`src/rtl/id_ex_stage.sv`:
```
// ID/EX stage: single-entry operand select with RAW forwarding and load-use interlock; 1-cycle latency, zero-bubble.
// ID_EX_FWD_EN enables EX/MEM and MEM/WB forwarding; without it, hazards stall until the producer has written back.
module id_ex_stage #(
  parameter int XLEN  = 32,
  parameter int CTL_W = 4,
  parameter int RA_W  = 5
) (
  input  logic             clk,
  input  logic             rst,
  input  logic             flush,
  input  logic             in_valid,
  output logic             in_ready,
  input  logic [XLEN-1:0]  in_pc,
  input  logic [RA_W-1:0]  in_rs1_addr,
  input  logic [RA_W-1:0]  in_rs2_addr,
  input  logic [XLEN-1:0]  in_rs1_data,
  input  logic [XLEN-1:0]  in_rs2_data,
  input  logic [XLEN-1:0]  in_imm,
  input  logic             in_use_pc,
  input  logic             in_use_imm,
  input  logic [CTL_W-1:0] in_ctl,
  input  logic [RA_W-1:0]  in_rd_addr,
  input  logic             in_rd_we,
  input  logic             in_is_load,
  input  logic [RA_W-1:0]  exm_rd_addr,
  input  logic             exm_rd_we,
  input  logic             exm_is_load,
  input  logic [XLEN-1:0]  exm_result,
  input  logic [RA_W-1:0]  mwb_rd_addr,
  input  logic             mwb_rd_we,
  input  logic [XLEN-1:0]  mwb_result,
  output logic             out_valid,
  input  logic             out_ready,
  output logic [XLEN-1:0]  out_a,
  output logic [XLEN-1:0]  out_b,
  output logic [CTL_W-1:0] out_ctl,
  output logic [XLEN-1:0]  out_store_data,
  output logic [RA_W-1:0]  out_rd_addr,
  output logic             out_rd_we,
  output logic             out_is_load,
  output logic [XLEN-1:0]  out_pc
);

  typedef struct packed {
    logic [XLEN-1:0]  pc;
    logic [RA_W-1:0]  rs1_addr;
    logic [RA_W-1:0]  rs2_addr;
    logic [XLEN-1:0]  rs1_data;
    logic [XLEN-1:0]  rs2_data;
    logic [XLEN-1:0]  imm;
    logic             use_pc;
    logic             use_imm;
    logic [CTL_W-1:0] ctl;
    logic [RA_W-1:0]  rd_addr;
    logic             rd_we;
    logic             is_load;
  } entry_t;

  entry_t          ent_q, ent_d;
  logic            full_q, full_d;
  logic            in_fire, out_fire, hazard;
  logic            rs1_exm_hit, rs2_exm_hit, rs1_mwb_hit, rs2_mwb_hit;
  logic [XLEN-1:0] rs1_fwd, rs2_fwd;

  assign rs1_exm_hit = exm_rd_we && (ent_q.rs1_addr != '0) && (exm_rd_addr == ent_q.rs1_addr);
  assign rs2_exm_hit = exm_rd_we && (ent_q.rs2_addr != '0) && (exm_rd_addr == ent_q.rs2_addr);
  assign rs1_mwb_hit = mwb_rd_we && (ent_q.rs1_addr != '0) && (mwb_rd_addr == ent_q.rs1_addr);
  assign rs2_mwb_hit = mwb_rd_we && (ent_q.rs2_addr != '0) && (mwb_rd_addr == ent_q.rs2_addr);

`ifdef ID_EX_FWD_EN
  // EX/MEM wins over MEM/WB; a load in EX/MEM has no result yet and must interlock instead.
  always_comb begin
    rs1_fwd = ent_q.rs1_data;
    if (ent_q.rs1_addr == '0)            rs1_fwd = '0;
    else if (rs1_exm_hit && !exm_is_load) rs1_fwd = exm_result;
    else if (rs1_mwb_hit)                rs1_fwd = mwb_result;
  end

  always_comb begin
    rs2_fwd = ent_q.rs2_data;
    if (ent_q.rs2_addr == '0)            rs2_fwd = '0;
    else if (rs2_exm_hit && !exm_is_load) rs2_fwd = exm_result;
    else if (rs2_mwb_hit)                rs2_fwd = mwb_result;
  end

  // rs2 is always checked: stores need it even when b takes the immediate.
  assign hazard = full_q && exm_is_load && ((!ent_q.use_pc && rs1_exm_hit) || rs2_exm_hit);
`else
  logic unused_fwd_inputs;
  assign unused_fwd_inputs = ^{exm_is_load, exm_result};

  assign rs1_fwd = ent_q.rs1_data;
  assign rs2_fwd = ent_q.rs2_data;
  assign hazard  = full_q && ((!ent_q.use_pc && (rs1_exm_hit || rs1_mwb_hit)) ||
                              rs2_exm_hit || rs2_mwb_hit);
`endif

  assign out_valid = full_q && !hazard;
  assign out_fire  = out_valid && out_ready;
  assign in_ready  = !full_q || out_fire;
  assign in_fire   = in_valid && in_ready;

  always_comb begin
    full_d = full_q;
    ent_d  = ent_q;
    if (flush) begin
      full_d = 1'b0;
    end else if (in_fire) begin
      full_d         = 1'b1;
      ent_d.pc       = in_pc;
      ent_d.rs1_addr = in_rs1_addr;
      ent_d.rs2_addr = in_rs2_addr;
      ent_d.rs1_data = in_rs1_data;
      ent_d.rs2_data = in_rs2_data;
      ent_d.imm      = in_imm;
      ent_d.use_pc   = in_use_pc;
      ent_d.use_imm  = in_use_imm;
      ent_d.ctl      = in_ctl;
      ent_d.rd_addr  = in_rd_addr;
      ent_d.rd_we    = in_rd_we;
      ent_d.is_load  = in_is_load;
    end else if (out_fire) begin
      full_d = 1'b0;
    end else if (full_q) begin
      // Values retiring during a stall would otherwise be gone when the stall ends.
      if (rs1_mwb_hit) ent_d.rs1_data = mwb_result;
      if (rs2_mwb_hit) ent_d.rs2_data = mwb_result;
    end
  end

  always_ff @(posedge clk) begin
    if (rst) begin
      full_q <= 1'b0;
      ent_q  <= '0;
    end else begin
      full_q <= full_d;
      ent_q  <= ent_d;
    end
  end

  assign out_a          = ent_q.use_pc  ? ent_q.pc  : rs1_fwd;
  assign out_b          = ent_q.use_imm ? ent_q.imm : rs2_fwd;
  assign out_store_data = rs2_fwd;
  assign out_ctl        = ent_q.ctl;
  assign out_rd_addr    = ent_q.rd_addr;
  assign out_rd_we      = ent_q.rd_we;
  assign out_is_load    = ent_q.is_load;
  assign out_pc         = ent_q.pc;

endmodule

```
`config.mk`:
```
export PLATFORM = ihp-sg13g2
export DESIGN_NAME = id_ex_stage
export DESIGN_NICKNAME = d
export VERILOG_FILES = /design/src/rtl/id_ex_stage.sv
export SDC_FILE = /design/constraint.sdc
export NUM_CORES = 1
export LEC_CHECK = 0
export ABC_AREA = 1
export BUFFER_PORTS_ARGS = -buffer_cell sg13g2_buf_2
export CORE_ASPECT_RATIO = 1.25
export CORE_MARGIN = 20
export CORE_UTILIZATION = 52
export DETAILED_ROUTE_END_ITERATION = 10
export GPL_ROUTABILITY_DRIVEN = 0
export PLACE_DENSITY = 0.88
export SLEW_MARGIN = 5
export SYNTH_ARGS = -nofsm -noshare
export SYNTH_HDL_FRONTEND = slang
export SYNTH_SLANG_ARGS = --single-unit
```
`constraint.sdc`:
```
create_clock -name clk -period 2 [get_ports clk]
set_clock_uncertainty 0.15 [all_clocks]
set_input_delay 0.2 -clock clk [delete_from_list [all_inputs] [get_ports clk]]
set_output_delay 0.2 -clock clk [all_outputs]
set_load 0.01 [all_outputs]
```
## After elaboration in Yosys (flattened, before gate mapping)

Cells that the tools add are included.

- Bits in latches: 0
- ROM bits: 0
- Register bits after elaboration: 152
- Memories: 0
- Output and inout bits: 141
- Memory bits (writable): 0

- Order comparisons: 0
- Shifts and indexed selects: 0
- Multipliers: 0
- Mux-type cells: 9
- Add/sub/neg operators: 0
- Reductions and logical operators: 30
- Equality and inequality tests: 5
- Div/mod/pow operators: 0
- Bitwise logic cells: 1

Operators by type and width:

| kind | count |
|---|---|
| $mux 64 | 3 |
| $mux 32 | 4 |
| $eq 5x5->1 | 4 |
| $logic_and 1x1->1 | 13 |
| $reduce_bool 5->1 | 2 |
| $reduce_and 4->1 | 2 |
| $reduce_bool 2->1 | 4 |
| $logic_or 1x1->1 | 4 |
| $logic_not 1->1 | 3 |
| $mux 1 | 2 |
| $ne 2x2->1 const B | 1 |
| $reduce_and 2->1 | 1 |
| $reduce_or 2->1 | 1 |
| $not 1->1 | 1 |

## Depth between registers and ports, before layout

Gate-level depths: netlist (run 1).

- Word-level depth: 15
- Mapped depth: 18
- Gate-level depth less buffers: 15

## Worst setup path after synthesis (run 1)

OpenSTA, ideal clock, no wires.

- Path type: reg-to-reg
- Start: register ent_q[111] (netlist name)
- End: register ent_q[30] (netlist name)
- Stages on the path, launching flop included: 19
- Arrival time: 1.303 ns
- Setup slack: 0.417 ns
- Buffers on the path: 4
- Path through: dfrbpq_1 > nor2_2 > nand2b_2 > nor2b_2 > nor2_1 > nand2_2 > nand2_2 > nor2b_2 > nand3_1 > nand2_2 > nand2_2 > buf_8 > nor2_2 > buf_8 > inv_8 > buf_16 > buf_8 > nor2_2 > nor3_2

- Longest elaborated chain between the ends: 12
- Elaborated cells on any way between the ends: 16
- Classes of those cells: eq/ne: 2; reduce/logical: 14

RTL lines:

| item | line | text |
|---|---|---|
| start, declared | 59 | `entry_t ent_q, ent_d;` |
| start signal, assigned | 137 | `ent_q <= ent_d;` |
| $reduce_bool 5->1 | 66, 68 |  |
| $logic_and 1x1->1 (2 in a row) | 66 | `assign rs2_exm_hit = exm_rd_we && (ent_q.rs2_addr != '0) && (exm_rd_addr == ent_q.rs2_addr);` |
| $logic_or 1x1->1 | 94 | `assign hazard = full_q && ((!ent_q.use_pc && (rs1_exm_hit \|\| rs1_mwb_hit)) \|\|` |
| $logic_or 1x1->1 (*) | 95 | `rs2_exm_hit \|\| rs2_mwb_hit);` |
| $logic_and 1x1->1 (*) | 94 |  |
| $logic_not 1->1 (*) | 98 | `assign out_valid = full_q && !hazard;` |
| $logic_and 1x1->1 (*) | 98 |  |
| $logic_and 1x1->1 (*) | 99 | `assign out_fire = out_valid && out_ready;` |
| $logic_or 1x1->1 (*) | 100 | `assign in_ready = !full_q \|\| out_fire;` |
| via in_ready | 12 | `output logic in_ready,` |
| $logic_and 1x1->1 (*) | 101 | `assign in_fire = in_valid && in_ready;` |
| $reduce_and 2->1 (no source line) (*) | - |  |

Mark *: on every way through the listed nets, which the timed path passes. The rest lies on a longest branch.
A chain may end at the register's enable or synchronous reset.

## Worst setup path after layout (run 1)

- Start: register ent_q[114] (netlist name)
- End: register ent_q (netlist bit rs1_fwd[20])

- Longest elaborated chain between the ends: 15
- Elaborated cells on any way between the ends: 22
- Classes of those cells: eq/ne: 3; mux: 1; reduce/logical: 18

RTL lines:

| item | line |
|---|---|
| $reduce_bool 5->1 | 65, 67 |
| $logic_and 1x1->1 (on tied branches) (2 in a row) | 65, 67 |
| $logic_or 1x1->1 | 94 |
| $logic_and 1x1->1 | 94 |
| $logic_or 1x1->1 | 94 |
| $logic_or 1x1->1 | 95 |
| $logic_and 1x1->1 | 94 |
| $logic_not 1->1 | 98 |
| $logic_and 1x1->1 | 98 |
| $logic_and 1x1->1 | 99 |
| $logic_or 1x1->1 | 100 |
| $logic_and 1x1->1 | 101 |
| $ne 2x2->1 (no source line) or $reduce_bool 2->1 (tied branches) | - |
| $reduce_and 4->1 (no source line) | - |

Several ways; a longest one is shown, not always the timed one.

==> results of run 1 <==
tightest hold or removal path: cells and delay by family:
family	cells	cell delay, ns
AND/OR/NAND/NOR	3	0.17
buffers and inverters	1	0.06
AO/OA/AOI/OAI	1	0.06
final timing paths:
check                      start            endpoint  slack [ns]
hold reg to reg        ent_q[20]           ent_q[20]        0.17
setup / recovery      ent_q[114]         rs1_fwd[20]        0.05
hold / removal    mwb_result[11]  out_store_data[11]       0.001
setup reg to reg      ent_q[114]         rs1_fwd[20]        0.05
placed cells by master (no fill, tap or decap), drive strengths merged:
cell type    count
a21oi            6
and2             1
buf            527
dfrbpq         152
dlygate4sd3    162
inv            151
nand2          256
nand2b           4
nand3            4
nor2           315
nor2b            3
nor3            87
o21ai          128
tiehi          152
xnor2           13
registers in the layout (all words and copies together) (netlist names):
name and cells:
ent_q 44, full_q 1, out_ctl 4, out_is_load 1, out_pc 32, out_rd_addr 5, out_rd_we 1, out_store_data 32
rs1_fwd 32
area by class of cell:
class | count | area (sq um) | area share, %
clock buffer | 49 | 1500 | 6.05
clock inverter | 8 | 43.5 | 0.175
inverter | 143 | 791 | 3.18
multi-input combinational | 817 | 6990 | 28.1
sequential | 152 | 7460 | 30.0
tie | 152 | 1100 | 4.44
timing repair buffer | 640 | 6970 | 28.0
metrics by stage:
step	hold slack, ns	power [mW]
floorplan	0.138	5.07
global placement	0.150	5.42
detailed placement	0.154	5.46
CTS	0.000901	9.09
global route	0.00250	9.48
finish	0.00121	9.22
layer usage:
layer   wire [microns]  part of all wire, %
Metal3           19800                   36
Metal5              31                0.056
Metal2           28300                   51
Metal4            7390                   13
power by group:
part	switching, mW	internal (mW)
logic	0.687	0.611
clock network	1.09	2.38
registers	0.0882	4.36
total	1.87	7.35
kinds of logic (layout without fill, tap and decap cells):
kind of cell / Yosys count / count (layout) / share of synthesized area, %
buffers and inverters: 292 / 840 / 14.9
AND/OR/NAND/NOR: 670 / 670 / 32.7
flip-flops: 152 / 152 / 44.0
AO/OA/AOI/OAI: 134 / 134 / 7.19
other: 1 / 152 / 0.0429
XOR/XNOR: 13 / 13 / 1.12
what timing repair did:
| item | 4_1_cts | 5_1_grt |
|---|---|---|
| pin swaps | 1 | 8 |
| hold endpoints to repair | 138 | 0 |
| setup buffers | 1 | 9 |
| endpoints found under the setup margin | 39 | 154 |
| gates resized for setup | 0 | 56 |
| hold buffers | 162 | 0 |
| gates cloned | 0 | 0 |
==> out/metrics.cfg, run 1 <==
[floorplan]
die_area_sq_mm = 0.0486
io_pins = 374
row_count = 52
n_tap_cell = 0
fp.dieH_microns = 242
die_w_microns = 201
initial_core_util_pct = 53.5
core_sq_mm = 0.0316

[layout]
nFillCells = 1206
nets = 2188
diodes = 0
stdcell_count = 1961
fin_area_sq_mm = 0.0249
drive_gt1_share_pct = 28.9
area_delta_synth_final_pct = 47.0
post-route-util_pct = 78.7

[logic_synthesis]
synth_flop_cell = dfrbpq_1
synth_most_common_cell = nor2_1
synth-warning-count = 1
synth_area_per_cell_sq_um = 13.4
synth_cells = 1262
ys_seq_area_share_pct = 44.0
synth-seq-cells = 152
synth.area.top_cells = dfrbpq_1 44%, nor2_1 11%, nand2_1 11%, o21ai_1 6.9%, inv_1 4.6%
synth_top_cell_by_area = dfrbpq_1
synthTopCellsByCount = 252 x nor2_1, 250 x nand2_1, 152 x dfrbpq_1
synth_cell_type_count = 23
synth_top_cell_area_share_pct = 44.0
syn_area_sq_mm = 0.0169

[route]
postRouteAntennaNets = 0
via_per_inst = 5.63
vias = 11031
drt_wl_total_microns = 55500
drc = 0
drt_iter0_markers = 1065
drtPass1Iterations = 5
wl_per_cell_microns = 28.3

[clock_network]
max-clock-path-buffers = 3
cts_tree = done
cts_buffers = 49
clk_latency_ns = 0.37
numClockSinks = 152
path_clk_slew_ns = 0.03
htreeDepth = 5
root_buffer = buf_8

[global_route]
grt_overflow_total = 0
grt.total_usage_pct = 14.6
grt_pass1_wl_microns = 78900
grt_antenna_before_repair = 0
grt_pass1_vias = 10382
grt.busiest_layer = Metal2
metal4_usage_pct = 3.49
grt_use_metal3_pct = 18.4
grt_max_degree = 17
grt_util_metal2_pct = 39.1

[placement]
io_buffers = 340
dpl.cell_count = 1733
pre_cts_slack_ns = 0.00357
place_area_sq_mm = 0.0204
dp_hpwl_microns = 37200

[worst_setup_path]
crit_path_end_kind = register
crit_family = simple AND/OR/NAND/NOR gates
path_buf_inv = 3
critPathMaxFanout = 7
reg2reg_depth = 17
critPathKind = register to register
crit_chain = nor2_2, nor2b_2, nor2_1, nand2_1, nand2_2, nand2b_2, nand3_1, nand2_2, nand2_2, buf_1, nand2_1, nand2_2, buf_8, buf_2, nand2_1, nand2_2, nor2_1
arrival_ns = 2.04
worst_setup_path_start_kind = register
max_stage_delay_ns = 0.21
cpMostUsedCell = nand2_2
worst_path_max_delay_cell = dfrbpq_2
worst-path-stages = 17
worstPathRequired_ns = 2.10

[sta]
fin_crit_ns = 1.95
layout_setup_ws_ns = 0.0516
drv_fanout = 1
maxSlewHeadroom_pct = 86.8
setup_viol = 0
worst_pin_slew_ns = 0.332
hold_viol = 0
fmax_ghz = 0.513
setup_tns_ns = 0
period_share_pct = 97.4
slew_violations = 0

[min_path]
worst_hold_path.num_cells = 5
hold_class = primary input to register

[pwr]
power.leakage_nw = 664
max-vdd-ir-drop_mv = 7.53
p_per_area_mw_per_mm2 = 371

[job]
maxCapViolations = 0

[status]
outcome = complete, but fails checks
violations = max-fanout violations

(Power assumes the default switching activity.)
==> run 2, diff against run 1 <==
Settings changed: ABC_AREA 1 to default, CORE_UTILIZATION 52 to 50, PLACE_DENSITY 0.88 to 0.87.
==> out/metrics.cfg, run 2 <==
[logic_synthesis]
muxShareOfSynthArea_pct = 3.84  ; was 0%
syn_area_sq_mm = 0.0151  ; was 0.0169 sq mm
synth_top_cell_area_share_pct = 49.3  ; was 44.0%
synth_comb_area_leader = simple AND/OR/NAND/NOR gates  ; unchanged
synth_cell_type_count = 26  ; was 23
synth_simple_gate_area_share_pct = 16.9  ; was 32.7%
synth_most_common_cell = nand2_1  ; was nor2_1
synth-seq-cells = 152  ; unchanged
synth_compound_area_share_pct = 16.4  ; was 7.19%
synth.area.top_cells = dfrbpq_1 49%, nand2_1 12%, a21oi_1 7.3%, a221oi_1 6.4%, buf_1 5.6%  ; was dfrbpq_1 44%, nor2_1 11%, nand2_1 11%, o21ai_1 6.9%, inv_1 4.6%
ys_seq_area_share_pct = 49.3  ; was 44.0%
synth_top_cell_by_area = dfrbpq_1  ; unchanged
synth_cells = 982  ; was 1,262
synthXorXnorAreaFrac_pct = 1.73  ; was 1.12%
synth_area_per_cell_sq_um = 15.4  ; was 13.4 sq um
synth-warning-count = 1  ; unchanged
synth_flop_cell = dfrbpq_1  ; unchanged
synthTopCellsByCount = 241 x nand2_1, 152 x dfrbpq_1, 121 x a21oi_1  ; was 252 x nor2_1, 250 x nand2_1, 152 x dfrbpq_1

[placement]
dpl.cell_count = 1453  ; was 1,733
dp_hpwl_microns = 35100  ; was 37,200 microns
io_buffers = 340  ; unchanged
pre_cts_slack_ns = 0.0158  ; was 0.00357 ns

[layout]
final_cell_mix = 373 x buf_2, 241 x nand2_1, 186 x dlygate4sd3_1  ; was 375 x buf_2, 249 x nor2_1, 243 x nand2_1
area_delta_synth_final_pct = 57.3  ; was 47.0%
largest_reg_flops = 44  ; unchanged
mostFrequentLayoutCell = buf_2  ; unchanged
diodes = 0  ; unchanged
drive_gt1_share_pct = 26.9  ; was 28.9%
nets = 1927  ; was 2,188
stdcell_count = 1700  ; was 1,961
top_register = ent_q  ; unchanged

[global_route]
metal4_usage_pct = 3.92  ; was 3.49%
grt_util_metal2_pct = 44.5  ; was 39.1%
grt_overflow_total = 0  ; unchanged
grt.busiest_layer = Metal2  ; unchanged
grt_pass1_vias = 9984  ; was 10,382
grt_pass1_wl_microns = 83300  ; was 78,900 microns
grt.total_usage_pct = 16.6  ; was 14.6%
grt_antenna_before_repair = 0  ; unchanged
grt_use_metal3_pct = 21.2  ; was 18.4%
grt_max_degree = 17  ; unchanged

[clock_network]
max-clock-path-buffers = 3  ; unchanged
cts_buffers = 49  ; unchanged
numClockSinks = 152  ; unchanged
cts_tree = done  ; unchanged
root_buffer = buf_8  ; unchanged
htreeDepth = 5  ; unchanged
clk_latency_ns = 0.37  ; about the same
path_clk_slew_ns = 0.03  ; about the same

[pwr]
power.leakage_nw = 607  ; was 664 nW
total_power_mw = 9.32  ; was 9.22 mW
p_int_mw = 7.40  ; was 7.35 mW
max-vdd-ir-drop_mv = 31.6  ; was 7.53 mV
power_frac_comb_pct = 14.1  ; about the same
swShare_pct = 20.7  ; was 20.2%
clock_power_share_pct = 38.0  ; was 37.7%
switchingPower_mw = 1.93  ; was 1.87 mW
p_per_area_mw_per_mm2 = 392  ; was 371 mW/mm^2
pwr-share-seq_pct = 47.9  ; was 48.2%

[sta]
layout_setup_ws_ns = 0.00897  ; was 0.0516 ns
drv_fanout = 1  ; unchanged
period_share_pct = 99.6  ; was 97.4%
fmax_ghz = 0.502  ; was 0.513 GHz
setup_viol = 0  ; unchanged
worst_pin_slew_ns = 0.264  ; was 0.332 ns
hold_viol = 0  ; unchanged
maxSlewHeadroom_pct = 89.5  ; was 86.8%
slew_violations = 0  ; unchanged
fin_crit_ns = 1.99  ; was 1.95 ns

[floorplan]
die_w_microns = 195  ; was 201 microns
initial_core_util_pct = 51.5  ; was 53.5%
io_pins = 374  ; unchanged
row_count = 50  ; was 52
core_sq_mm = 0.0293  ; was 0.0316 sq mm
die_area_sq_mm = 0.0458  ; was 0.0486 sq mm
n_tap_cell = 0  ; unchanged
fp.dieH_microns = 234  ; was 242 microns

[route]
postRouteAntennaNets = 0  ; unchanged
drc = 0  ; unchanged
wl_per_cell_microns = 35.3  ; was 28.3 microns
drtPass1Iterations = 5  ; unchanged
drt_wl_total_microns = 60100  ; was 55,500 microns
vias = 10798  ; was 11,031
drt_iter0_markers = 1356  ; was 1,065
via_per_inst = 6.35  ; was 5.63

[status]
outcome = complete, but fails checks  ; unchanged
violations = max-fanout violations  ; unchanged

[worst_setup_path]
worstPathRequired_ns = 2.05  ; was 2.10 ns
arrival_ns = 2.04  ; about the same
critPathKind = register to register  ; unchanged
critPathMaxFanout = 8  ; was 7
worst_setup_path_start_kind = register  ; unchanged
reg2reg_depth = 10  ; was 17
rrSetupSlack_ns = 0.009  ; was 0.05 ns
startpoint = ent_q[113]  ; was ent_q[114]
endpoint = rs1_fwd[19]  ; was rs1_fwd[20]
r2r_start = ent_q[113]  ; was ent_q[114]
reg2reg_to = rs1_fwd[19]  ; was rs1_fwd[20]
crit_path_end_kind = register  ; unchanged

[min_path]
hold_class = primary input to register  ; unchanged

[job]
maxCapViolations = 0  ; unchanged

## run 2: cell types whose count changed after synthesis, moves of 18 or more
cell	before	now
nand2b_1	2	32
nor2_2	63	0
o21ai_1	128	37
mux2_1	0	32
nor3_1	57	0
a221oi_1	0	67
inv_1	142	71
a21oi_1	6	121
nor2_1	252	37
xor2_1	0	18
nor3_2	30	1
## run 2: power groups by stage
| stage | logic (mW) | clock network (mW) | registers, mW |
|---|---|---|---|
| final | 1.32 | 3.54 | 4.47 |
| after global routing | 1.39 | 3.69 | 4.48 |
| after detailed placement | 0.950 | 0 | 4.48 |
| after global placement | 0.927 | 0 | 4.47 |
| after CTS | 1.19 | 3.46 | 4.45 |
| after floorplan | 0.549 | 0 | 4.44 |
## run 2: cell families after synthesis
| logic type | Yosys count |
|---|---|
| flip-flops | 152 |
| buffers and inverters | 218 |
| AO/OA/AOI/OAI | 231 |
| other | 1 |
| multiplexers | 32 |
| AND/OR/NAND/NOR | 330 |
| XOR/XNOR | 18 |
## run 2: final cells by class
type	instances	area, sq um
repair buffers	657	7340
clock buffers	49	1500
fillers	949	5540
clock inverters	8	43.5
multi-input cells	611	5930
flip-flops and latches	152	7450
inverters	71	386
tie cells	152	1100
## run 2: timing repair
action / 4_1_cts / 5_1_grt
setup buffers: 1 / 3
pin swaps: 0 / 7
gates resized for setup: 2 / 30
hold buffers: 186 / 0
setup endpoints to repair: 12 / 127
endpoints found under the hold margin: 152 / 0
## run 2: per-stage QoR
step                      utilization [%]  hold slack, ns  TNS [ns]  area, sq um
after floorplan                         -           0.126         0        16200
after global placement               64.9           0.134         0        19000
after detailed placement             64.9           0.140         0        19000
after CTS                            80.6          0.0653         0        23600
after global routing                 81.1          0.0476     -1.24        23800
final                                81.1          0.0520         0        23800
## run 2: critical path, cell delays in order (launching register included)
cell and delay (ns):
dfrbpq_2 0.21, nor4_2 0.19, a221oi_1 0.17, a221oi_1 0.22, o21ai_1 0.13, buf_1 0.12, nand2_2 0.05, a22oi_1 0.11
buf_8 0.12, buf_2 0.13, a221oi_1 0.22
## run 2: how the worst min path moves through the flow
| stage | start | end | depth (start not counted) |
|---|---|---|---|
| 5_1_grt | flush | ent_q[113] | 5 |
| 6_report | flush | ent_q[17] | 5 |
| 3_3_place_gp | out_rd_addr[2] | out_rd_addr[2] | 2 |
| 3_5_place_dp | out_rd_addr[0] | out_rd_addr[0] | 2 |
| 2_1_floorplan | out_ctl[0] | out_ctl[0] | 2 |
| 4_1_cts | flush | ent_q[113] | 5 |
## run 2: per-layer routing
metal	vias up	routed length (microns)
Metal3	1034	22100
Metal2	5136	28400
Metal5	-	41
Metal4	12	9530
Metal1	4616	-
==> run 3, diff against run 2 <==
Settings changed: CELL_PAD_IN_SITES_DETAIL_PLACEMENT from default to 0, CELL_PAD_IN_SITES_GLOBAL_PLACEMENT from default to 2, CORE_UTILIZATION 50 to 30, GPL_TIMING_DRIVEN from default to 1, MAX_ROUTING_LAYER from default to Metal4, PLACE_DENSITY 0.87 to 0.86.
==> out/metrics.cfg, run 3 (same netlist as run 2, synthesis figures left out) <==
[worst_setup_path]
arrival_ns = 1.57  ; was 2.04 ns
critPathMaxFanout = 6  ; was 8
crit_path_end_kind = output port  ; was register
critPathKind = register to output port  ; was register to register
worstPathRequired_ns = 1.65  ; was 2.05 ns
worst_setup_path_start_kind = register  ; unchanged

[sta]
drv_fanout = 1  ; unchanged
period_share_pct = 95.8  ; was 99.6%
hold_viol = 0  ; unchanged
fmax_ghz = 0.522  ; was 0.502 GHz
maxSlewHeadroom_pct = 89.5  ; about the same
slew_violations = 0  ; unchanged
setup_viol = 0  ; unchanged
fin_crit_ns = 1.92  ; was 1.99 ns
worst_pin_slew_ns = 0.263  ; was 0.264 ns
layout_setup_ws_ns = 0.0831  ; was 0.00897 ns

[clock_network]
numClockSinks = 152  ; unchanged
max-clock-path-buffers = 3  ; unchanged
cts_tree = done  ; unchanged
htreeDepth = 5  ; unchanged
clk_latency_ns = 0.38  ; was 0.37 ns
root_buffer = buf_8  ; unchanged
path_clk_slew_ns = 0.03  ; about the same
cts_buffers = 49  ; unchanged

[floorplan]
die_area_sq_mm = 0.0700  ; was 0.0458 sq mm
initial_core_util_pct = 30.7  ; was 51.5%
io_pins = 374  ; unchanged
row_count = 65  ; was 50
fp.dieH_microns = 291  ; was 234 microns
die_w_microns = 241  ; was 195 microns
core_sq_mm = 0.0492  ; was 0.0293 sq mm
n_tap_cell = 0  ; unchanged

[min_path]
hold_class = primary input to register  ; unchanged

[global_route]
grt_pass1_wl_microns = 71600  ; was 83,300 microns
grt.total_usage_pct = 12.7  ; was 16.6%
grt_max_degree = 17  ; unchanged
grt_antenna_before_repair = 0  ; unchanged
grt_pass1_vias = 9417  ; was 9,984
grt_overflow_total = 0  ; unchanged

[status]
violations = max-fanout violations  ; unchanged
outcome = complete, but fails checks  ; unchanged

[layout]
mostFrequentLayoutCell = buf_2  ; unchanged
nets = 1927  ; unchanged
top_register = ent_q  ; unchanged
fin_area_sq_mm = 0.0238  ; about the same
area_delta_synth_final_pct = 57.9  ; was 57.3%
final_cell_mix = 363 x buf_2, 241 x nand2_1, 186 x dlygate4sd3_1  ; was 373 x buf_2, 241 x nand2_1, 186 x dlygate4sd3_1
drive_gt1_share_pct = 26.6  ; was 26.9%
diodes = 0  ; unchanged
largest_reg_flops = 44  ; unchanged

[route]
drtPass1Iterations = 5  ; unchanged
postRouteAntennaNets = 0  ; unchanged
drc = 0  ; unchanged
drt_iter0_markers = 500  ; was 1,356
via_per_inst = 5.16  ; was 6.35
drt_wl_total_microns = 49500  ; was 60,100 microns
wl_per_cell_microns = 29.1  ; was 35.3 microns
vias = 8764  ; was 10,798

[placement]
dp_hpwl_microns = 39700  ; was 35,100 microns
place_area_sq_mm = 0.0192  ; was 0.0190 sq mm
pre_cts_slack_ns = 0.00405  ; was 0.0158 ns
io_buffers = 340  ; unchanged

[pwr]
p_per_area_mw_per_mm2 = 386  ; was 392 mW/mm^2
power.leakage_nw = 1770  ; was 607 nW
max-vdd-ir-drop_mv = 11.1  ; was 31.6 mV

[job]
maxCapViolations = 0  ; unchanged

[run 3: cell types whose count changed in the layout (fill, tap and decap cells not counted), moves of 2 or more]
cell,before,now
buf_2,373,363
a21oi_1,115,120
buf_8,43,52
a21oi_2,6,1
nor4_2,6,4
nor4_1,0,2
[run 3: timing repair]
item                                   CTS  global route
setup buffers                            0             3
pin swaps                                0             9
endpoints found under the hold margin  152             0
hold buffers                           186             0
resized for setup                        1            15
setup endpoints to repair                1           129
[run 3: worst paths after layout]
check,from,to,slack [ns],cells after the start
setup reg to reg,ent_q[112],out_store_data[7],0.12,10
setup / recovery,ent_q[110],in_ready,0.08,8
hold / removal,flush,ent_q[116],0.06,5
hold reg to reg,out_ctl[0],out_ctl[0],0.15,2
[run 3: routing by layer]
layer	global-route usage (%)	wire length [microns]	share of wire [%]	vias to the layer above
Metal1	-	-	-	4602
Metal2	23.4	26600	54	3970
Metal3	14.3	21400	43	192
Metal4	0.136	1510	3.1	0
Metal5	-	0	0	-
[run 3: final cells by class]
cell class | count | area, sq um
Tie cell | 152 | 1100
Inverter | 71 | 386
Sequential cell | 152 | 7460
Fill cell | 2909 | 25300
Clock inverter | 8 | 43.5
Multi-Input combinational cell | 611 | 5890
Clock buffer | 49 | 1500
Timing Repair Buffer | 657 | 7470
[run 3: where the power goes]
group,internal [mW],switching [mW]
registers,4.37,0.0837
logic,0.662,0.582
clock network,2.38,1.12
[run 3: critical path, stage by stage, from the launching register on]
cell	delay, ns
dfrbpq_2	0.21
or2_1	0.12
a221oi_1	0.25
buf_2	0.15
a221oi_1	0.08
o21ai_1	0.07
and2_2	0.13
inv_1	0.07
buf_2	0.10
[run 3: per-stage QoR]
stage	power, mW	std cells	utilization [%]	hold WS (ns)	setup TNS (ns)
2_1_floorplan	4.99	1133	-	0.126	0
3_3_place_gp	5.47	1454	39.0	0.137	0
3_5_place_dp	5.49	1454	39.0	0.140	0
4_1_cts	9.24	1697	48.4	0.0626	0
5_1_grt	9.51	1700	48.5	0.0444	-0.000205
6_report	9.20	1700	48.5	0.0577	0
